This design was run with a modified .lib file in place of the original IHP SG13G2 PDK's. Gate delays, capacitances and power were changed (see the excerpt below), so these are not the results of the original IHP SG13G2. The PDK's .lef, .gds and wire RC files are unchanged.

### src/rtl/oc_acc_pkg.sv
// Shared types and helpers for the frame ones-count accumulator.
package oc_acc_pkg;

    typedef enum logic {
        ACCUM = 1'b0,
        HOLD  = 1'b1
    } acc_state_e;

    localparam int unsigned POP_W = 3;

    function automatic int unsigned clog2(input int unsigned v);
        int unsigned r;
        r = 0;
        while ((64'd1 << r) < 64'(v)) begin
            r = r + 1;
        end
        return r;
    endfunction

endpackage

### src/rtl/oc_frame_acc_ones_count7.sv
// Combinational 7-input ones count, same function as the upstream stage.
module ones_count7 (
    input  logic [6:0] data_i,
    output logic [2:0] cnt_o
);

    assign cnt_o = {2'b00, data_i[6]} + {2'b00, data_i[5]} + {2'b00, data_i[4]}
                 + {2'b00, data_i[3]} + {2'b00, data_i[2]} + {2'b00, data_i[1]}
                 + {2'b00, data_i[0]};

endmodule

### src/rtl/oc_frame_acc.sv
// Sums per-word ones counts over a frame (full or flushed) and holds the result
// on a valid/ready output; OC_ACC_MAXWORD_EN adds a per-frame max-count output.
module oc_frame_acc
    import oc_acc_pkg::*;
#(
    parameter int unsigned FRAME_LEN = 8,
    parameter int unsigned THRESH    = 28,
    localparam int unsigned SUM_W    = clog2(7 * FRAME_LEN + 1),
    localparam int unsigned CNT_W    = clog2(FRAME_LEN + 1)
) (
    input  logic             clk,
    input  logic             rst,
    input  logic             in_valid,
    output logic             in_ready,
    input  logic [6:0]       in_data,
    input  logic             flush,
    output logic             out_valid,
    input  logic             out_ready,
    output logic [SUM_W-1:0] out_sum,
    output logic [CNT_W-1:0] out_words,
`ifdef OC_ACC_MAXWORD_EN
    output logic [POP_W-1:0] out_max,
`endif
    output logic             out_over
);

    acc_state_e       state_q, state_d;
    logic [SUM_W-1:0] acc_q, acc_d;
    logic [CNT_W-1:0] idx_q, idx_d;
    logic [SUM_W-1:0] out_sum_q, out_sum_d;
    logic [CNT_W-1:0] out_words_q, out_words_d;
    logic             out_over_q, out_over_d;

    logic [POP_W-1:0] pop;
    logic             accept;
    logic             last_word;
    logic             do_result;
    logic [CNT_W-1:0] eff_cnt;
    logic [SUM_W-1:0] acc_sum;

    ones_count7 u_pop (
        .data_i (in_data),
        .cnt_o  (pop)
    );

    assign in_ready  = (state_q == ACCUM);
    assign out_valid = (state_q == HOLD);
    assign accept    = in_valid && in_ready;
    assign last_word = accept && (idx_q == CNT_W'(FRAME_LEN - 1));
    assign eff_cnt   = idx_q + CNT_W'(accept);
    assign acc_sum   = acc_q + (accept ? SUM_W'(pop) : SUM_W'(0));
    // A flush with nothing collected yet produces no result.
    assign do_result = in_ready && (last_word || (flush && (eff_cnt != '0)));

    always_comb begin
        state_d     = state_q;
        acc_d       = acc_q;
        idx_d       = idx_q;
        out_sum_d   = out_sum_q;
        out_words_d = out_words_q;
        out_over_d  = out_over_q;
        case (state_q)
            ACCUM: begin
                if (do_result) begin
                    out_sum_d   = acc_sum;
                    out_words_d = eff_cnt;
                    out_over_d  = (32'(acc_sum) >= 32'(THRESH));
                    acc_d       = '0;
                    idx_d       = '0;
                    state_d     = HOLD;
                end else if (accept) begin
                    acc_d = acc_sum;
                    idx_d = idx_q + CNT_W'(1);
                end
            end
            HOLD: begin
                if (out_ready) begin
                    state_d = ACCUM;
                end
            end
            default: state_d = ACCUM;
        endcase
    end

    always_ff @(posedge clk) begin
        if (rst) begin
            state_q     <= ACCUM;
            acc_q       <= '0;
            idx_q       <= '0;
            out_sum_q   <= '0;
            out_words_q <= '0;
            out_over_q  <= 1'b0;
        end else begin
            state_q     <= state_d;
            acc_q       <= acc_d;
            idx_q       <= idx_d;
            out_sum_q   <= out_sum_d;
            out_words_q <= out_words_d;
            out_over_q  <= out_over_d;
        end
    end

    assign out_sum   = out_sum_q;
    assign out_words = out_words_q;
    assign out_over  = out_over_q;

`ifdef OC_ACC_MAXWORD_EN
    logic [POP_W-1:0] max_q, max_d;
    logic [POP_W-1:0] out_max_q, out_max_d;
    logic [POP_W-1:0] max_new;

    assign max_new = (accept && (pop > max_q)) ? pop : max_q;

    always_comb begin
        max_d     = max_q;
        out_max_d = out_max_q;
        if (do_result) begin
            out_max_d = max_new;
            max_d     = '0;
        end else if (accept) begin
            max_d = max_new;
        end
    end

    always_ff @(posedge clk) begin
        if (rst) begin
            max_q     <= '0;
            out_max_q <= '0;
        end else begin
            max_q     <= max_d;
            out_max_q <= out_max_d;
        end
    end

    assign out_max = out_max_q;
`endif

endmodule

### config.mk
export PLATFORM = ihp-sg13g2
export DESIGN_NAME = oc_frame_acc
export DESIGN_NICKNAME = d
export VERILOG_FILES = /design/src/rtl/oc_acc_pkg.sv /design/src/rtl/oc_frame_acc_ones_count7.sv /design/src/rtl/oc_frame_acc.sv
export SDC_FILE = /design/constraint.sdc
export NUM_CORES = 1
export LEC_CHECK = 0
export BUFFER_PORTS_ARGS = -buffer_cell sg13g2_buf_2
export CORE_MARGIN = 20
export CORE_UTILIZATION = 40
export CTS_BUF_LIST = sg13g2_buf_8 sg13g2_buf_16
export CTS_CLUSTER_DIAMETER = 60
export DETAILED_ROUTE_END_ITERATION = 16
export LIB_FILES = /design/modified/sg13g2_stdcell_typ_1p20V_25C.lib
export MAX_ROUTING_LAYER = Metal4
export PLACE_DENSITY_LB_ADDON = 0.15
export RECOVER_POWER = 50
export SYNTH_ARGS = -nofsm -noshare
export SYNTH_HDL_FRONTEND = slang
export SYNTH_SLANG_ARGS = --single-unit
### constraint.sdc
create_clock -name clk -period 0.9 [get_ports clk]
set_input_delay 0.09 -clock clk [delete_from_list [all_inputs] [get_ports clk]]
set_output_delay 0.09 -clock clk [all_outputs]
set_load 0.01 [all_outputs]
### ihp-sg13g2_excerpts/config.mk
# Some lines of ihp-sg13g2/config.mk
# A value set with ?= is a default, which the design's own settings replace.
export DONT_USE_CELLS += \
sg13g2_lgcp_1 \
sg13g2_sighold \
sg13g2_slgcp_1 \
sg13g2_dfrbp_2
export MIN_ROUTING_LAYER    ?= Metal2
export MAX_ROUTING_LAYER    ?= Metal5
### ihp-sg13g2_excerpts/tech.lef
# Some lines of ihp-sg13g2/lef/sg13g2_tech.lef
LAYER Metal2
  TYPE ROUTING ;
  DIRECTION VERTICAL ;
  PITCH 0.48 ;
  WIDTH 0.20 ;
END Metal2
LAYER Metal3
  TYPE ROUTING ;
  DIRECTION HORIZONTAL ;
  PITCH 0.42 ;
  WIDTH 0.20 ;
END Metal3
LAYER Metal4
  TYPE ROUTING ;
  DIRECTION VERTICAL ;
  PITCH 0.48 ;
  WIDTH 0.20 ;
END Metal4
LAYER Metal5
  TYPE ROUTING ;
  DIRECTION HORIZONTAL ;
  PITCH 0.42 ;
  WIDTH 0.20 ;
END Metal5
# Some lines of ihp-sg13g2/lef/sg13g2_stdcell.lef
SITE CoreSite
  CLASS CORE ;
  SIZE 0.48 BY 3.78 ;
END CoreSite
### ihp-sg13g2_excerpts/setRC.tcl
# Some lines of ihp-sg13g2/setRC.tcl
# Resistance in kohm and capacitance in pF, per um of wire. Final timing uses extracted values instead.
set_layer_rc -layer Metal2 -resistance 2.53519E-03 -capacitance 1.69121E-04
set_layer_rc -layer Metal3 -resistance 1.54329E-03 -capacitance 1.82832E-04
set_layer_rc -layer Metal4 -resistance 6.31424E-04 -capacitance 1.66454E-04
set_layer_rc -layer Metal5 -resistance 6.84051E-04 -capacitance 8.57431E-05
set_wire_rc -signal -resistance 2.07259E-03 -capacitance 1.73072E-04
set_wire_rc -clock -resistance 2.48603E-03 -capacitance 1.44812E-04
### ihp-sg13g2_excerpts/modified/cells.lib
/* modified .lib: these are not the original PDK's values */
/* Excerpt of the modified library that the flow read. Cells: for some kinds of gate, the type with
   the most instances after synthesis of run 1. It also covers part of the worst setup path after
   layout of run 1. Some of that path's arcs have their delay table, with only the index points near
   the path's slews and loads. Of an arc's conditions, only those that set its delay on the path are
   kept. The other tables are samples, cut to their first index points. Other cells, attributes and
   tables are omitted. */
/* /design/modified/sg13g2_stdcell_typ_1p20V_25C.lib (modified) */
library (sg13g2_stdcell_typ_1p20V_25C) {
  delay_model : table_lookup;
  capacitive_load_unit (1,pf);
  leakage_power_unit : "1pW";
  time_unit : "1ns";
  voltage_unit : "1V";
  input_threshold_pct_fall : 50;
  input_threshold_pct_rise : 50;
  nom_voltage : 1.2;
  output_threshold_pct_fall : 50;
  output_threshold_pct_rise : 50;
  slew_lower_threshold_pct_fall : 20;
  slew_lower_threshold_pct_rise : 20;
  slew_upper_threshold_pct_fall : 80;
  slew_upper_threshold_pct_rise : 80;
  power_lut_template (POWER_7x7ds1) {
    variable_1 : input_transition_time;
    variable_2 : total_output_net_capacitance;
  }
  lu_table_template (TIMING_DELAY_7x7ds1) {
    variable_1 : input_net_transition;
    variable_2 : total_output_net_capacitance;
  }
  power_lut_template (passive_POWER_7x1ds1) {
    variable_1 : input_transition_time;
  }
  cell (sg13g2_a21oi_1) {
    area : 9.072;
    cell_leakage_power : 51.5147;
    pin (Y) {
      direction : "output";
      function : "!((A1*A2)+B1)";
      max_capacitance : 0.3;
      internal_power () {
        related_pin : "B1";
        rise_power (POWER_7x7ds1) {
          index_1 ("0.0186, 0.0966, 0.174");
          index_2 ("0.001, 0.0234");
          values ( \
            "0.00255754, 0.00306783", \
            "0.00248975, 0.00278401", \
            "0.00266538, 0.00269671" \
          );
        }
      }
    }
    pin (A1) {
      direction : "input";
      capacitance : 0.00256183;
      rise_capacitance : 0.00253803;
      fall_capacitance : 0.00258563;
    }
    pin (A2) {
      direction : "input";
      capacitance : 0.00259207;
      rise_capacitance : 0.00263145;
      fall_capacitance : 0.00255269;
    }
    pin (B1) {
      direction : "input";
      capacitance : 0.00244655;
      rise_capacitance : 0.00250648;
      fall_capacitance : 0.00238662;
    }
  }
  cell (sg13g2_a21oi_2) {
    area : 14.5152;
    pin (Y) {
      direction : "output";
      function : "!((A1*A2)+B1)";
      max_capacitance : 0.6;
      timing () {
        related_pin : "A2";
        timing_sense : negative_unate;
        timing_type : combinational;
        cell_rise (TIMING_DELAY_7x7ds1) {
          index_1 ("0.0186, 0.0966");
          index_2 ("0.001, 0.0468");
          values ( \
            "0.0305972, 0.111434", \
            "0.0471292, 0.131314" \
          );
        }
      }
    }
    pin (A1) {
      direction : "input";
      capacitance : 0.00494108;
      rise_capacitance : 0.00489439;
      fall_capacitance : 0.00498777;
    }
    pin (A2) {
      direction : "input";
      capacitance : 0.00516824;
      rise_capacitance : 0.00524566;
      fall_capacitance : 0.00509082;
    }
    pin (B1) {
      direction : "input";
      capacitance : 0.00479409;
      rise_capacitance : 0.0049144;
      fall_capacitance : 0.00467378;
    }
  }
  cell (sg13g2_and2_1) {
    area : 9.072;
    cell_leakage_power : 126.601;
    pin (X) {
      direction : "output";
      function : "(A*B)";
      max_capacitance : 0.3;
    }
    pin (A) {
      direction : "input";
      capacitance : 0.0020849;
      rise_capacitance : 0.00208638;
      fall_capacitance : 0.00208341;
    }
    pin (B) {
      direction : "input";
      capacitance : 0.00207962;
      rise_capacitance : 0.00212339;
      fall_capacitance : 0.00203585;
    }
  }
  cell (sg13g2_and4_2) {
    area : 16.3296;
    pin (X) {
      direction : "output";
      function : "(A*B*C*D)";
      max_capacitance : 0.6;
      timing () {
        related_pin : "D";
        timing_sense : positive_unate;
        timing_type : combinational;
        cell_rise (TIMING_DELAY_7x7ds1) {
          index_1 ("0.0186, 0.0966, 0.174");
          index_2 ("0.001, 0.0468");
          values ( \
            "0.142791, 0.2269", \
            "0.16711, 0.251535", \
            "0.185565, 0.270671" \
          );
        }
      }
    }
    pin (A) {
      direction : "input";
      capacitance : 0.00194641;
      rise_capacitance : 0.00193926;
      fall_capacitance : 0.00195357;
    }
    pin (B) {
      direction : "input";
      capacitance : 0.00204392;
      rise_capacitance : 0.00207601;
      fall_capacitance : 0.00201183;
    }
    pin (C) {
      direction : "input";
      capacitance : 0.00204212;
      rise_capacitance : 0.00208181;
      fall_capacitance : 0.00200243;
    }
    pin (D) {
      direction : "input";
      capacitance : 0.00204762;
      rise_capacitance : 0.00209503;
      fall_capacitance : 0.00200022;
    }
  }
  cell (sg13g2_buf_1) {
    area : 7.2576;
    cell_leakage_power : 70.6029;
    pin (X) {
      direction : "output";
      function : "A";
      max_capacitance : 0.3;
    }
    pin (A) {
      direction : "input";
      capacitance : 0.00176544;
      rise_capacitance : 0.00178833;
      fall_capacitance : 0.00174256;
    }
  }
  cell (sg13g2_buf_2) {
    area : 9.072;
    pin (X) {
      direction : "output";
      function : "A";
      max_capacitance : 0.6;
      timing () {
        related_pin : "A";
        timing_sense : positive_unate;
        timing_type : combinational;
        cell_fall (TIMING_DELAY_7x7ds1) {
          index_1 ("0.0186, 0.0966");
          index_2 ("0.001, 0.0468");
          values ( \
            "0.0445648, 0.0894746", \
            "0.07105, 0.116909" \
          );
        }
      }
    }
    pin (A) {
      direction : "input";
      capacitance : 0.00204302;
      rise_capacitance : 0.00207714;
      fall_capacitance : 0.00200891;
    }
  }
  cell (sg13g2_dfrbpq_1) {
    area : 48.9888;
    cell_leakage_power : 367.572;
    pin (Q) {
      direction : "output";
      function : "IQ";
      max_capacitance : 0.3;
      timing () {
        related_pin : "CLK";
        timing_sense : non_unate;
        timing_type : rising_edge;
        cell_rise (TIMING_DELAY_7x7ds1) {
          index_1 ("0.0186, 0.0966");
          index_2 ("0.001, 0.0234");
          values ( \
            "0.078156, 0.110778", \
            "0.0969415, 0.129851" \
          );
        }
      }
    }
    pin (CLK) {
      direction : "input";
      capacitance : 0.00249271;
      rise_capacitance : 0.00267242;
      fall_capacitance : 0.00228306;
      internal_power () {
        rise_power (passive_POWER_7x1ds1) {
          index_1 ("0.0186, 0.0966");
          values ( \
            "0.0133666, 0.0128992" \
          );
        }
      }
    }
    pin (D) {
      direction : "input";
      capacitance : 0.00127766;
      rise_capacitance : 0.00126858;
      fall_capacitance : 0.00128675;
    }
    pin (RESET_B) {
      direction : "input";
      capacitance : 0.00457799;
      rise_capacitance : 0.00458693;
      fall_capacitance : 0.00457054;
    }
    ff (IQ,IQN) {
      clear : "RESET_B'";
      clocked_on : "CLK";
      next_state : "D";
    }
  }
  cell (sg13g2_inv_1) {
    area : 5.4432;
    cell_leakage_power : 37.8019;
    pin (Y) {
      direction : "output";
      function : "!(A)";
      max_capacitance : 0.3;
      timing () {
        related_pin : "A";
        timing_sense : negative_unate;
        timing_type : combinational;
        cell_rise (TIMING_DELAY_7x7ds1) {
          index_1 ("0.0186, 0.0966, 0.174");
          index_2 ("0.001, 0.0234, 0.039");
          values ( \
            "0.0150122, 0.0619747, 0.09354", \
            "0.0290784, 0.0929867, 0.12581", \
            "0.0361053, 0.117552, 0.154203" \
          );
        }
      }
    }
    pin (A) {
      direction : "input";
      capacitance : 0.00286745;
      rise_capacitance : 0.0029192;
      fall_capacitance : 0.00281571;
    }
  }
  cell (sg13g2_mux2_1) {
    area : 18.144;
    cell_leakage_power : 145.34;
    pin (X) {
      direction : "output";
      function : "(!S*A0)+(S*A1)";
      max_capacitance : 0.3;
      timing () {
        related_pin : "S";
        timing_sense : positive_unate;
        timing_type : combinational;
        when : "(!A0 * A1)";
        cell_fall (TIMING_DELAY_7x7ds1) {
          index_1 ("0.0186, 0.0966, 0.174");
          index_2 ("0.001, 0.0234");
          values ( \
            "0.0865848, 0.139282", \
            "0.110976, 0.163856", \
            "0.12855, 0.182506" \
          );
        }
      }
      timing () {
        related_pin : "S";
        timing_sense : negative_unate;
        timing_type : combinational;
        when : "(A0 * !A1)";
        cell_fall (TIMING_DELAY_7x7ds1) {
          index_1 ("0.0186, 0.0966, 0.174, 0.3294");
          index_2 ("0.001, 0.0234");
          values ( \
            "0.110886, 0.163747", \
            "0.137594, 0.190398", \
            "0.154613, 0.207322", \
            "0.179026, 0.23181" \
          );
        }
      }
    }
    pin (A0) {
      direction : "input";
      capacitance : 0.00214102;
      rise_capacitance : 0.00217372;
      fall_capacitance : 0.00210832;
    }
    pin (A1) {
      direction : "input";
      capacitance : 0.00222115;
      rise_capacitance : 0.00225371;
      fall_capacitance : 0.00218859;
    }
    pin (S) {
      direction : "input";
      capacitance : 0.00388874;
      rise_capacitance : 0.00392437;
      fall_capacitance : 0.0038531;
    }
  }
  cell (sg13g2_nand2_1) {
    area : 7.2576;
    cell_leakage_power : 47.9349;
    pin (Y) {
      direction : "output";
      function : "!(A*B)";
      max_capacitance : 0.3;
    }
    pin (A) {
      direction : "input";
      capacitance : 0.00222217;
      rise_capacitance : 0.00225428;
      fall_capacitance : 0.00219005;
    }
    pin (B) {
      direction : "input";
      capacitance : 0.00229315;
      rise_capacitance : 0.00238394;
      fall_capacitance : 0.00220235;
    }
  }
  cell (sg13g2_nand3_1) {
    area : 9.072;
    pin (Y) {
      direction : "output";
      function : "!(A*B*C)";
      max_capacitance : 0.3;
      timing () {
        related_pin : "C";
        timing_sense : negative_unate;
        timing_type : combinational;
        cell_rise (TIMING_DELAY_7x7ds1) {
          index_1 ("0.0186, 0.0966, 0.174");
          index_2 ("0.001, 0.0234");
          values ( \
            "0.02354, 0.0719206", \
            "0.0463152, 0.104694", \
            "0.0594598, 0.131399" \
          );
        }
      }
    }
    pin (A) {
      direction : "input";
      capacitance : 0.00221742;
      rise_capacitance : 0.00224512;
      fall_capacitance : 0.00218973;
    }
    pin (B) {
      direction : "input";
      capacitance : 0.00231731;
      rise_capacitance : 0.00239848;
      fall_capacitance : 0.00223613;
    }
    pin (C) {
      direction : "input";
      capacitance : 0.00229396;
      rise_capacitance : 0.00238719;
      fall_capacitance : 0.00220073;
    }
  }
  cell (sg13g2_nor2_1) {
    area : 7.2576;
    cell_leakage_power : 52.2418;
    pin (Y) {
      direction : "output";
      function : "!(A+B)";
      max_capacitance : 0.3;
      timing () {
        related_pin : "A";
        timing_sense : negative_unate;
        timing_type : combinational;
        cell_rise (TIMING_DELAY_7x7ds1) {
          index_1 ("0.0186, 0.0966");
          index_2 ("0.001, 0.0234");
          values ( \
            "0.0302025, 0.1245", \
            "0.0472396, 0.146909" \
          );
        }
      }
    }
    pin (A) {
      direction : "input";
      capacitance : 0.00264539;
      rise_capacitance : 0.0026206;
      fall_capacitance : 0.00267019;
    }
    pin (B) {
      direction : "input";
      capacitance : 0.00253958;
      rise_capacitance : 0.00260371;
      fall_capacitance : 0.00247545;
    }
  }
  cell (sg13g2_o21ai_1) {
    area : 9.072;
    cell_leakage_power : 73.4512;
    pin (Y) {
      direction : "output";
      function : "!((A1+A2)*B1)";
      max_capacitance : 0.3;
      timing () {
        related_pin : "A1";
        timing_sense : negative_unate;
        timing_type : combinational;
        cell_rise (TIMING_DELAY_7x7ds1) {
          index_1 ("0.0186, 0.0966, 0.174");
          index_2 ("0.001, 0.0234, 0.039");
          values ( \
            "0.0334207, 0.111813, 0.165492", \
            "0.0476741, 0.128016, 0.181836", \
            "0.056942, 0.141882, 0.1959" \
          );
        }
      }
      internal_power () {
        related_pin : "B1";
        rise_power (POWER_7x7ds1) {
          index_1 ("0.0186, 0.0966, 0.174");
          index_2 ("0.001, 0.0234, 0.039");
          values ( \
            "0.00201958, 0.00263202, 0.00262293", \
            "0.00183669, 0.00235055, 0.00239703", \
            "0.00201351, 0.00217805, 0.00234066" \
          );
        }
      }
    }
    pin (A1) {
      direction : "input";
      capacitance : 0.00333783;
      rise_capacitance : 0.00342954;
      fall_capacitance : 0.00324613;
    }
    pin (A2) {
      direction : "input";
      capacitance : 0.00330719;
      rise_capacitance : 0.00349226;
      fall_capacitance : 0.00312212;
    }
    pin (B1) {
      direction : "input";
      capacitance : 0.00317753;
      rise_capacitance : 0.00326662;
      fall_capacitance : 0.00308844;
    }
  }
  cell (sg13g2_or4_1) {
    area : 14.5152;
    cell_leakage_power : 76.9476;
    pin (X) {
      direction : "output";
      function : "(A+B+C+D)";
      max_capacitance : 0.3;
      timing () {
        related_pin : "A";
        timing_sense : positive_unate;
        timing_type : combinational;
        cell_rise (TIMING_DELAY_7x7ds1) {
          index_1 ("0.0186, 0.0966, 0.174");
          index_2 ("0.001, 0.0234, 0.039");
          values ( \
            "0.04053, 0.0823146, 0.108826", \
            "0.066378, 0.108071, 0.134591", \
            "0.0842394, 0.126673, 0.153097" \
          );
        }
      }
    }
    pin (A) {
      direction : "input";
      capacitance : 0.00199264;
      rise_capacitance : 0.00200279;
      fall_capacitance : 0.0019825;
    }
    pin (B) {
      direction : "input";
      capacitance : 0.00192281;
      rise_capacitance : 0.00194983;
      fall_capacitance : 0.00189579;
    }
    pin (C) {
      direction : "input";
      capacitance : 0.00189758;
      rise_capacitance : 0.00193683;
      fall_capacitance : 0.00185833;
    }
    pin (D) {
      direction : "input";
      capacitance : 0.00183436;
      rise_capacitance : 0.00191466;
      fall_capacitance : 0.00175407;
    }
  }
  cell (sg13g2_tiehi) {
    area : 7.2576;
    cell_leakage_power : 41.2269;
    pin (L_HI) {
      direction : "output";
      function : "1";
    }
  }
  cell (sg13g2_xnor2_1) {
    area : 14.5152;
    cell_leakage_power : 161.657;
    pin (Y) {
      direction : "output";
      function : "!(A^B)";
      max_capacitance : 0.3;
      timing () {
        related_pin : "B";
        timing_sense : non_unate;
        timing_type : combinational;
        cell_rise (TIMING_DELAY_7x7ds1) {
          index_1 ("0.0186, 0.0966");
          index_2 ("0.001, 0.0234, 0.039");
          values ( \
            "0.032998, 0.126147, 0.189163", \
            "0.0528074, 0.151356, 0.214575" \
          );
        }
      }
    }
    pin (A) {
      direction : "input";
      capacitance : 0.00494718;
      rise_capacitance : 0.00497638;
      fall_capacitance : 0.00491797;
    }
    pin (B) {
      direction : "input";
      capacitance : 0.00447771;
      rise_capacitance : 0.00449646;
      fall_capacitance : 0.00445897;
    }
  }
}
# results with the modified .lib
---- After elaboration in Yosys (flattened, before gate mapping) ----
Index checks and enable logic that the tools add are counted.
storage, ports and cells
  bits in registers ....................... 22
  input port bits ......................... 12
  output and inout port bits .............. 13
operators by class
  $add $sub $neg .......................... 9
  $lt $le $gt $ge ......................... 1
  equal/unequal tests ..................... 1
  muxes and demuxes ....................... 8
  bitwise operators ....................... 1
  reductions and logical operators ........ 9
operators by type and width
  operator                                                                number
  3-bit by 1-bit adder with 3-bit output                                  5
  6-bit 2-to-1 mux                                                        2
  4-bit 2-to-1 mux                                                        2
  6-bit by 3-bit adder with 6-bit output                                  1
  6-bit by 5-bit >= comparator with 1-bit output (second input constant)  1
  4-bit by 1-bit adder with 4-bit output                                  1
  4-bit by 1-bit adder with 4-bit output (second input constant)          1
  4-bit by 3-bit equality test with 1-bit output (second input constant)  1
  1-bit logical AND                                                       4
  2-bit AND reduction                                                     2
  4-bit nonzero test                                                      1
  3-bit 2-to-1 mux                                                        1
  1-bit by 1-bit adder with 2-bit output                                  1
  1-bit 2-to-1 mux                                                        2
  1-bit case mux with 2 select lines                                      1
  2-bit nonzero test                                                      1
  1-bit logical OR                                                        1
  1-bit inverter                                                          1

---- Logic depth before layout (Yosys ltp) ----
Gate-level depths: netlist of run 1.
  word-level depth ........................ 10
  mapped depth ............................ 12
  depth with buffers taken out ............ 9

---- Hierarchy ----
A second synthesis of run 1 with hierarchy kept.
second synthesis, totals
  cell total of the unflattened synthesis .. 181
  area, all modules ....................... 2648.9 um2
modules (own cells, without submodules)
  module        instances  cells an instance  area an instance (um2)
  oc_frame_acc  1          154                2349.5
  ones_count7   1          27                 299.4

---- Least setup slack after synthesis of run 1 ----
Ideal clock, no wire load.
  path type ............................... input to register
  start ................................... input port in_data[5]
  end ..................................... register acc_q[3]
  arrival time ............................ 0.905 ns
  data required time ...................... 0.841 ns
  path slack .............................. -0.064 ns
  stages .................................. 10
  buffers on the path ..................... 1
  cells stage by stage .................... buf_8 -> xnor2_1 -> xnor2_1 -> mux2_1 -> a21o_2 -> nand3_1 -> and4_2 -> nand2_2 -> mux2_1 -> a21oi_2
on the way
  longest elaborated chain between the ends .. 10
ends and longest elaborated chain
  element                                               line                           RTL
  from (decl)                                           oc_frame_acc.sv:15             input logic [6:0] in_data,
  1-bit by 1-bit adder with 2-bit output                oc_frame_acc_ones_count7.sv:7  assign cnt_o = {2'b00, data_i[6]} + {2'b00, data_i[5]} + {2'b00, data_i[4]}
  3-bit by 1-bit adder with 3-bit output                oc_frame_acc_ones_count7.sv:7
  3-bit by 1-bit adder with 3-bit output (3 in series)  oc_frame_acc_ones_count7.sv:8  + {2'b00, data_i[3]} + {2'b00, data_i[2]} + {2'b00, data_i[1]}
  3-bit by 1-bit adder with 3-bit output                oc_frame_acc_ones_count7.sv:9  + {2'b00, data_i[0]};
  3-bit 2-to-1 mux                                      oc_frame_acc.sv:51             assign acc_sum = acc_q + (accept ? SUM_W'(pop) : SUM_W'(0));
  6-bit by 3-bit adder with 6-bit output                oc_frame_acc.sv:51
  6-bit 2-to-1 mux                                      oc_frame_acc.sv:71             end else if (accept) begin
  6-bit 2-to-1 mux                                      oc_frame_acc.sv:64             if (do_result) begin
  to (signal assigned)                                  oc_frame_acc.sv:88             acc_q <= '0;
  to (signal assigned)                                  oc_frame_acc.sv:95             acc_q <= acc_d;
  to (decl)                                             oc_frame_acc.sv:28             logic [SUM_W-1:0] acc_q, acc_d;
No other way between the ends. The select of a mux whose other input is x is not followed.
A chain may end at the register's enable or synchronous reset.

---- Worst setup path after layout of run 1 ----
  start ................................... input port in_data[4]
  end ..................................... register acc_q[3]
on the way
  longest elaborated chain between the ends .. 9
ends and longest elaborated chain
  element                                               line
  3-bit by 1-bit adder with 3-bit output                oc_frame_acc_ones_count7.sv:7
  3-bit by 1-bit adder with 3-bit output (3 in series)  oc_frame_acc_ones_count7.sv:8
  3-bit by 1-bit adder with 3-bit output                oc_frame_acc_ones_count7.sv:9
  3-bit 2-to-1 mux                                      oc_frame_acc.sv:51
  6-bit by 3-bit adder with 6-bit output                oc_frame_acc.sv:51
  6-bit 2-to-1 mux                                      oc_frame_acc.sv:71
  6-bit 2-to-1 mux                                      oc_frame_acc.sv:64
No other way between the ends. The select of a mux whose other input is x is not followed.

---- Use of the excerpt's cells after synthesis of run 1 ----
cells by type
  library cell      number  total area (um2)
  o21ai_1           24      217.7
  nor2_1            23      166.9
  dfrbpq_1          22      1077.8
  nand2_1           21      152.4
  a21oi_1           20      181.4
  nand3_1           15      136.1
  xnor2_1           11      159.7
  inv_1             10      54.4
  buf_1             8       58.1
  and2_1            6       54.4
  buf_2             5       45.4
  mux2_1            3       54.4
  or4_1             3       43.5
  and4_2            1       16.3
  a21oi_2           1       14.5
  tiehi             1       7.3
  other types (18)  60      721.9
  all cells         234     3162.3

---- Worst setup path after layout of run 1, arc by arc ----
With extracted wires. A load is pins plus wire; the timer also models wire resistance, so a delay can differ from the table's value at that load.
launch
  path type ............................... input to register
  arrival at the input port ............... 0.0900 ns
arcs
  library cell  pins   edges       input wire delay (ns)  input slew (ns)  fanout  load (pF)  cell delay (ns)  arrival at the output (ns)
  buf_2         A->X   fall->fall  0.0000                 0.0001           2       0.0084     0.0455           0.1355
  xnor2_1       A->Y   fall->fall  0.0001                 0.0183           1       0.0050     0.0617           0.1973
  xnor2_1       B->Y   fall->rise  0.0000                 0.0346           3       0.0155     0.0981           0.2954
  mux2_1        S->X   rise->fall  0.0002                 0.1078           2       0.0057     0.1511           0.4467
  a21o_2        B1->X  fall->fall  0.0000                 0.0332           5       0.0154     0.0878           0.5345
  nand3_1       C->Y   fall->rise  0.0002                 0.0285           1       0.0031     0.0311           0.5657
  and4_2        D->X   rise->rise  0.0000                 0.0254           4       0.0197     0.1792           0.7449
  nand2_2       A->Y   rise->fall  0.0003                 0.0616           3       0.0126     0.0508           0.7960
  mux2_1        S->X   fall->fall  0.0000                 0.0408           1       0.0058     0.1047           0.9008
  a21oi_2       A2->Y  fall->rise  0.0000                 0.0334           1       0.0024     0.0361           0.9370
at the end point
  arrival time ............................ 0.9370 ns
  data required time ...................... 0.9380 ns
  path slack .............................. 0.0011 ns

# results with the modified .lib
==> reports/metrics.cfg, run 1 <==
[clocking]
cts.clk_slew.worst_paths_ns=0.02
clockBufferDepth=2
clock_sinks=22
cts-root-buf=buf_8
cts_buffers=5
insertion_delay_ns=0.10
htree_levels=2
cts_tree=done
postCtsHoldBufs=0

[synthesis]
avgSynthCellArea_um2=13.51
syn-cell-area_um2=3162
synth_cell_types=34
yosysMostFrequentCell=o21ai_1
yosys_register_bits=22
synthCells=234
yosysTopAreaCellShare_pct=34.08
seq_area_frac_synth_pct=34.08
synth_top_cell_by_area=dfrbpq_1
yosysWarnings=1
synth_area_leaders=dfrbpq_1 (34%), o21ai_1 (6.9%), a21oi_1 (5.7%)
synthFlopType=dfrbpq_1
synth.cells.most_frequent=o21ai_1 (24), nor2_1 (23), dfrbpq_1 (22)

[worst_setup_path]
cp.required_ns=0.94
worstPathCellList=buf_2 > xnor2_1 > xnor2_1 > mux2_1 > a21o_2 > nand3_1 > and4_2 > nand2_2 > mux2_1 > a21oi_2
cp-start-kind=input port
cpPeakStageDelay_ns=0.18
cp_max_fo=5
worstSetupStartpoint=in_data[4]
cp.arrival_ns=0.94
r2r-end=out_over
critPathCaptureType=register
criticalPathCategory=in -> reg
cp_slowest_cell=and4_2
r2r_slack_ns=0.12
ff2ff_path_depth=8
timing.rr.start=out_valid

[sta]
fmax_mhz=1112
slew_viol_final=0
rsz0062_at_grt=true
hold_slack_ns=0.1065
tightest_slew_ns=0.1679
skew_ns=0.0006941
final.setup.worst_slack_ns=0.001076
finalSetupViolations=0
hold_violations=0
relSlewSlack_pct=93.30
fin_crit_ns=0.8989
drv_fanout=0
period_share_pct=99.88

[status]
status=complete, no violations

[placement]
dp_worst_setup_slack_ns=-0.1009
dp_hpwl_um=4861
place_congestion=0.5958
dpl-instance-area_um2=3678
io_buffers=24

[drt]
wl_metal2_um=3169
dr.pass1.iters=4
antenna_left=0
vias=1727
wl_metal4_um=33
metal3_wirelength_um=2727
drc=0
drt-initial-drc-count=77
vias_per_cell=5.414
avgRoutedWirePerCell_um=18.59
routed_wl_um=5930

[die]
nWellTaps=0
rows=22
die_w_um=128.9
boundaryPins=25
coreArea_um2=7345
chipHeight_um=128.9
start_util_pct=43.06
dieArea_um2=16620

[global_routing]
grt_pass1_vias=1736
grt_overflow=0
grt_use_total_pct=7.091
grt_max_degree=9
antenna_found_initial=0
grt_pass1_wl_um=9648

[pwr]
switching_share_pct=17.78
p_seq_share_pct=54.9
clkPwrFrac_pct=23.5
power_leakage_nw=158.4
power.density_nw_per_um2=816.9
power_switching_mw=0.5681
internal_power_mw=2.627
irDropWorstVdd_uv=9961
power_frac_comb_pct=21.6

[finish]
insertedDiodeCount=0
area_growth_syn_to_layout_pct=23.69
drive_above_1_share_pct=10.97
fin_area_um2=3912
num-nets-final=331

[worst_hold_path]
whs_endpoint=out_words[3]
hp-class=in -> reg
hold_start=rst
holdPathStages=2

[flow_run]
max-cap-violations=0

-- stage by stage --
step                      power, mW  utilization (%)  TNS (ns)  cells
after floorplan               2.239                -  -0.06143    255
after global placement        2.426            50.07   -0.4900    309
after detailed placement      2.431            50.07   -0.6652    309
after CTS                     3.197            51.83         0    316
after global routing          3.336            53.26   -0.1923    319
final                         3.196            53.26         0    319
-- critical path, delay by kind of cell --
family / cells / cell delay [ns]
xor gates and xnor gates: 2 / 0.16
and+or+nand+nor: 3 / 0.26
muxes: 2 / 0.25
AOI/OAI and AO/OA: 2 / 0.13
buffers and inverters: 1 / 0.05
-- cell families after synthesis --
family                 after synthesis  share of synthesized area (%)
XOR/XNOR                            13                          5.967
flip-flops                          22                          34.08
other                                1                         0.2295
buffers and inverters               28                          8.434
AND/OR/NAND/NOR                    109                          31.33
multiplexers                         3                          1.721
AO/OA/AOI/OAI                       58                          18.24
-- registers in the layout, summed over array words and instances, names as in the netlist --
| register | cells |
|---|---|
| idx_q | 4 |
| out_valid | 1 |
| out_sum | 6 |
| out_words | 4 |
| out_over | 1 |
| acc_q | 6 |
-- what timing repair did --
action | in CTS | in global routing
gates resized for setup | 0 | 13
setup endpoints to repair | 0 | 10
endpoints found under the hold margin | 0 | 0
setup buffers | 0 | 3
-- layout make-up --
| type | count | area (um2) |
|---|---|---|
| fillers | 461 | 3433 |
| multi-input cells | 183 | 1843 |
| flip-flops and latches | 22 | 1078 |
| repair buffers | 75 | 647.7 |
| tie cells | 22 | 159.7 |
| clock buffers | 5 | 117.9 |
| inverters | 10 | 54.43 |
| clock inverters | 2 | 10.89 |
-- placed cells by master, fill, tap and decap left out --
master,synthesis,layout
and2_1,6,5
nor3_1,9,8
nor2b_2,0,1
nor2_2,0,1
nand3_1,15,15
nand2b_1,2,2
nand4_1,7,7
nand2_1,21,20
or2_2,1,1
a21oi_2,1,3
nand2_2,1,2
a21o_1,4,3
a21oi_1,20,18
and3_1,4,4
dfrbpq_1,22,22
nand3b_1,3,3
a221oi_1,3,3
inv_1,10,12
a22oi_1,5,5
or2_1,2,2
xnor2_1,11,11
buf_1,8,58
or3_1,3,3
nor2_1,23,22
buf_2,5,15
or4_1,3,3
buf_16,0,2
and2_2,0,1
o21ai_1,24,24
nor4_1,3,3
buf_8,4,5
tiehi,1,22
mux2_1,3,3
nor3_2,0,1
and4_2,1,1
nor2b_1,5,4
xor2_1,2,2
a21o_2,1,2
-- power by group through the flow --
stage	Clock, mW	Sequential (mW)	Combinational [mW]
global placement	0	1.76	0.662
floorplan	0	1.77	0.472
global route	0.812	1.76	0.763
CTS	0.773	1.76	0.667
finish	0.752	1.75	0.689
detailed placement	0	1.77	0.664
-- worst max-delay path by stage --
| stage | to | slack (ns) | depth (start not counted) |
|---|---|---|---|
| 2_1_floorplan | acc_q[3] | -0.04 | 10 |
| 6_report | acc_q[3] | 0.001 | 10 |
| 3_5_place_dp | acc_q[3] | -0.10 | 10 |
| 4_1_cts | acc_q[3] | 0.004 | 10 |
| 3_3_place_gp | acc_q[3] | -0.08 | 11 |
| 5_1_grt | acc_q[3] | -0.05 | 10 |
-- metal layers --
| metal | global-route usage (%) | vias to the layer above | share of wire (%) |
|---|---|---|---|
| Metal1 | - | 981 | - |
| Metal5 | - | - | 0 |
| Metal4 | 0 | 0 | 0.56 |
| Metal3 | 8.505 | 10 | 46 |
| Metal2 | 12.33 | 736 | 53 |
Power figures use the tool's default switching activity.
==> run 2, diff against run 1 <==
HOLD_SLACK_MARGIN = 0.15   (was unset)
# results with the modified .lib
==> reports/metrics.cfg, run 2 (same netlist as run 1, synthesis figures left out) <==
[sta]
hold_violations=0  ; unchanged
rsz0062_at_grt=true
fin_setup_tns_ns=0  ; unchanged
relSlewSlack_pct=93.30  ; unchanged
skew_ns=0.0006987  ; +0.000004663 ns
slew_viol_final=0  ; unchanged
period_share_pct=99.88  ; unchanged
hold_slack_ns=0.1562  ; +0.04961 ns
drv_fanout=0  ; unchanged
finalSetupViolations=0  ; unchanged
tightest_slew_ns=0.1679  ; unchanged
final.setup.worst_slack_ns=0.001076  ; unchanged
fmax_mhz=1112  ; unchanged
fin_crit_ns=0.8989  ; unchanged

[drt]
vias=1735  ; +0.46%
dr.pass1.iters=4  ; unchanged
routed_wl_um=5945  ; +0.25%
wl_metal2_um=3176  ; +0.22%
drc=0  ; unchanged
avgRoutedWirePerCell_um=18.52  ; -0.37%
drt-initial-drc-count=83  ; +7.8%
vias_per_cell=5.405  ; -0.16%
wl_metal4_um=33  ; unchanged
metal3_wirelength_um=2735  ; +0.29%
antenna_left=0  ; unchanged

[finish]
drive_above_1_share_pct=10.90  ; -0.068 points
fin_util_pct=53.71  ; +0.44 points
insertedDiodeCount=0  ; unchanged
area_growth_syn_to_layout_pct=24.73
fin_cells=321  ; +0.63%
num-nets-final=333  ; +0.60%
fin_area_um2=3945  ; +0.83%
register_area_um2=1078  ; unchanged
multi_input_area_um2=1843  ; unchanged
final_cell_mix=buf_1 (58), o21ai_1 (24), nor2_1 (22), dfrbpq_1 (22), tiehi (22)
final_common_cell=buf_1
nFillCells=458  ; -0.65%

[worst_hold_path]
hold_start=out_sum[1]
whs_endpoint=out_sum[1]
holdPathStages=2  ; unchanged
hp-class=reg -> reg

[worst_setup_path]
timing.rr.start=out_valid
ff2ff_path_depth=8  ; unchanged
cp_max_fo=5  ; unchanged
critPathCaptureType=register
criticalPathCategory=in -> reg
worstSetupStartpoint=in_data[4]
r2r_slack_ns=0.12  ; about the same
cp.arrival_ns=0.94  ; about the same
r2r-end=out_over
cp-start-kind=input port
cp.required_ns=0.94  ; about the same

[placement]
dp_hpwl_um=4861  ; unchanged
place_congestion=0.5958  ; unchanged
dp_worst_setup_slack_ns=-0.1009  ; unchanged
io_buffers=24  ; unchanged
dpl.cell_count=309  ; unchanged
dpl-instance-area_um2=3678  ; unchanged

[clocking]
cts_tree=done
insertion_delay_ns=0.10  ; about the same
htree_levels=2  ; unchanged
cts.clk_slew.worst_paths_ns=0.02  ; about the same
cts-root-buf=buf_8
clock_sinks=22  ; unchanged
cts_buffers=5  ; unchanged
clockBufferDepth=2  ; unchanged

[die]
chipHeight_um=128.9  ; unchanged
dieArea_um2=16620  ; unchanged
die_w_um=128.9  ; unchanged
start_util_pct=43.06  ; unchanged
coreArea_um2=7345  ; unchanged
rows=22  ; unchanged
boundaryPins=25  ; unchanged
nWellTaps=0  ; unchanged

[pwr]
irDropWorstVdd_uv=9961  ; unchanged
power.density_nw_per_um2=811.8  ; -0.62%
power_leakage_nw=157.5  ; -0.56%
fin_total_pwr_mw=3.202  ; +0.21%

[global_routing]
antenna_found_initial=0  ; unchanged
grt_use_total_pct=7.099  ; +0.0087 points
grt_overflow=0  ; unchanged
grt_pass1_wl_um=9655  ; about the same
grt_pass1_vias=1741  ; +0.29%
grt_max_degree=9  ; unchanged

[status]
status=complete, no violations

[flow_run]
max-cap-violations=0  ; unchanged

[run 2: cell types whose count changed in the layout (fill, tap and decap cells not counted), sizes merged]
cell,before,now
dlygate4sd3,0,2
[run 2: per-layer routing]
metal,global-route usage (%),part of all wire [%],vias up
Metal1,-,-,985
Metal2,12.33,53,740
Metal3,8.527,46,10
Metal4,0,0.56,0
Metal5,-,0,-
[run 2: what timing repair did]
item                                    in CTS  in global routing
endpoints found under the setup margin       0                 10
gates resized for setup                      0                 13
setup buffers                                0                  3
endpoints found under the hold margin        5                  0
hold buffers                                 2                  0
[run 2: worst max path at each step]
stage,to,slack (ns)
after floorplan,acc_q[3],-0.04
after global placement,acc_q[3],-0.08
after detailed placement,acc_q[3],-0.10
after CTS,acc_q[3],0.004
after global routing,acc_q[3],-0.05
final,acc_q[3],0.001
[run 2: cell type report]
| cell class | instances | area share, % |
|---|---|---|
| multi-input combinational | 183 | 46.73 |
| clock inverter | 2 | 0.2760 |
| clock buffer | 5 | 2.990 |
| sequential | 22 | 27.32 |
| inverter | 10 | 1.380 |
| timing repair buffer | 77 | 17.25 |
| tie | 22 | 4.048 |
[run 2: power by group]
| part | internal [mW] | switching, mW |
|---|---|---|
| Sequential | 1.73 | 0.0291 |
| Clock | 0.522 | 0.230 |
| Combinational | 0.385 | 0.310 |
[run 2: critical path, cell delays in order]
cell and delay (ns):
buf_2 0.05, xnor2_1 0.06, xnor2_1 0.10, mux2_1 0.15
a21o_2 0.09, nand3_1 0.03, and4_2 0.18, nand2_2 0.05
mux2_1 0.10, a21oi_2 0.04
==> run 3, diff against run 2 <==
RECOVER_POWER = unset   (was 50)
# results with the modified .lib
==> reports/metrics.cfg, run 3 (same netlist as run 1, synthesis figures left out) <==
[pwr]
power_switching_mw=0.5693  ; about the same
irDropWorstVdd_uv=9968  ; about the same
switching_share_pct=17.70  ; -0.062 points
clkPwrFrac_pct=23.4  ; about the same
p_seq_share_pct=54.6  ; -0.2 points
internal_power_mw=2.646  ; +0.50%
power_leakage_nw=157.6  ; about the same
fin_total_pwr_mw=3.216  ; +0.42%
power.density_nw_per_um2=810.4  ; -0.17%
power_frac_comb_pct=22.0  ; +0.3 points

[worst_setup_path]
critPathCaptureType=register
ff2ff_path_depth=8  ; unchanged
cp.arrival_ns=0.94  ; about the same
cp_max_fo=5  ; unchanged
cp.required_ns=0.94  ; about the same
cp-start-kind=input port
criticalPathCategory=in -> reg

[global_routing]
grt_overflow=0  ; unchanged
grt_max_degree=9  ; unchanged
grt_pass1_wl_um=9655  ; unchanged
antenna_found_initial=0  ; unchanged
grt_use_total_pct=7.099  ; unchanged
grt_pass1_vias=1741  ; unchanged

[finish]
final_common_cell=buf_1
nFillCells=452  ; -1.3%
area_growth_syn_to_layout_pct=25.47
drive_above_1_share_pct=14.95  ; +4.0 points
insertedDiodeCount=0  ; unchanged
fin_area_um2=3968  ; +0.60%
multi_input_area_um2=1843  ; unchanged
final_cell_mix=buf_1 (45), buf_2 (28), o21ai_1 (24)
register_area_um2=1078  ; unchanged
num-nets-final=333  ; unchanged

[sta]
hold_violations=0  ; unchanged
fmax_mhz=1113  ; about the same
tightest_slew_ns=0.1679  ; -0.000008345 ns
hold_slack_ns=0.1563  ; +0.0001190 ns
skew_ns=0.0006134  ; -0.00008537 ns
fin_setup_tns_ns=0  ; unchanged
finalSetupViolations=0  ; unchanged
slew_viol_final=0  ; unchanged
relSlewSlack_pct=93.30  ; about the same
fin_crit_ns=0.8985  ; -0.0004205 ns
rsz0062_at_grt=true
period_share_pct=99.83  ; about the same
drv_fanout=0  ; unchanged

[die]
chipHeight_um=128.9  ; unchanged
dieArea_um2=16620  ; unchanged
boundaryPins=25  ; unchanged
die_w_um=128.9  ; unchanged
coreArea_um2=7345  ; unchanged
start_util_pct=43.06  ; unchanged
nWellTaps=0  ; unchanged
rows=22  ; unchanged

[clocking]
clock_sinks=22  ; unchanged
cts_tree=done
insertion_delay_ns=0.10  ; about the same
clockBufferDepth=2  ; unchanged
cts.clk_slew.worst_paths_ns=0.02  ; about the same
htree_levels=2  ; unchanged
cts_buffers=5  ; unchanged
cts-root-buf=buf_8

[placement]
dp_hpwl_um=4861  ; unchanged
io_buffers=24  ; unchanged
dpl-instance-area_um2=3678  ; unchanged
place_congestion=0.5958  ; unchanged

[drt]
avgRoutedWirePerCell_um=18.57  ; +0.29%
drt-initial-drc-count=62  ; -25%
drc=0  ; unchanged
dr.pass1.iters=4  ; unchanged
antenna_left=0  ; unchanged
routed_wl_um=5962  ; +0.29%
vias=1739  ; +0.23%
vias_per_cell=5.417  ; +0.23%

[status]
status=complete, no violations

[worst_hold_path]
holdPathStages=2  ; unchanged
hp-class=reg -> reg

[flow_run]
max-cap-violations=0  ; unchanged

[run 3: changes by cell type in the layout (fill, tap and decap cells not counted)]
cell and delta:
buf_1 -13, buf_2 +13
[run 3: worst paths after layout]
check | from | slack [ns] | end
worst min-delay path | out_sum[1] | 0.16 | out_sum[1]
worst max register to register | out_valid | 0.12 | out_over
worst min register to register | out_sum[1] | 0.16 | out_sum[1]
worst max-delay path | in_data[4] | 0.001 | acc_q[3]
[run 3: layout make-up]
cell class | instances | area share (%)
repair buffers | 77 | 17.74
clock inverters | 2 | 0.2743
clock buffers | 5 | 2.972
inverters | 10 | 1.372
tie cells | 22 | 4.024
flip-flops and latches | 22 | 27.16
multi-input cells | 183 | 46.46
[run 3: power groups by stage]
stage	Sequential, mW	Clock (mW)	Combinational (mW)
floorplan	1.77	0	0.472
global placement	1.76	0	0.662
detailed placement	1.77	0	0.664
CTS	1.76	0.773	0.673
global route	1.76	0.812	0.783
finish	1.76	0.751	0.709
[run 3: stage by stage]
step / std cells / utilization (%) / worst slack (ns)
3_5_place_dp: 309 / 50.07 / -0.1009
4_1_cts: 318 / 52.27 / 0.004413
2_1_floorplan: 255 / - / -0.04234
6_report: 321 / 54.03 / 0.001497
3_3_place_gp: 309 / 50.07 / -0.08055
5_1_grt: 321 / 54.03 / -0.04907
[run 3: what timing repair did]
action	4_1_cts	5_1_grt
setup endpoints to repair	0	10
resized for setup	0	13
hold buffers	2	0
endpoints found under the hold margin	5	0
setup buffers	0	3
[run 3: worst max-delay path, cell delays in order]
cell	delay [ns]
buf_2	0.05
xnor2_1	0.06
xnor2_1	0.10
mux2_1	0.15
a21o_2	0.09
nand3_1	0.03
and4_2	0.18
nand2_2	0.05
mux2_1	0.10
a21oi_2	0.04
[run 3: routing by layer]
| layer | track usage, % | part of all wire [%] | routed length (um) | vias up |
|---|---|---|---|---|
| Metal5 | - | 0 | 0 | - |
| Metal4 | 0 | 0.57 | 34 | 0 |
| Metal3 | 8.527 | 46 | 2739 | 10 |
| Metal2 | 12.33 | 53 | 3188 | 745 |
| Metal1 | - | - | - | 984 |
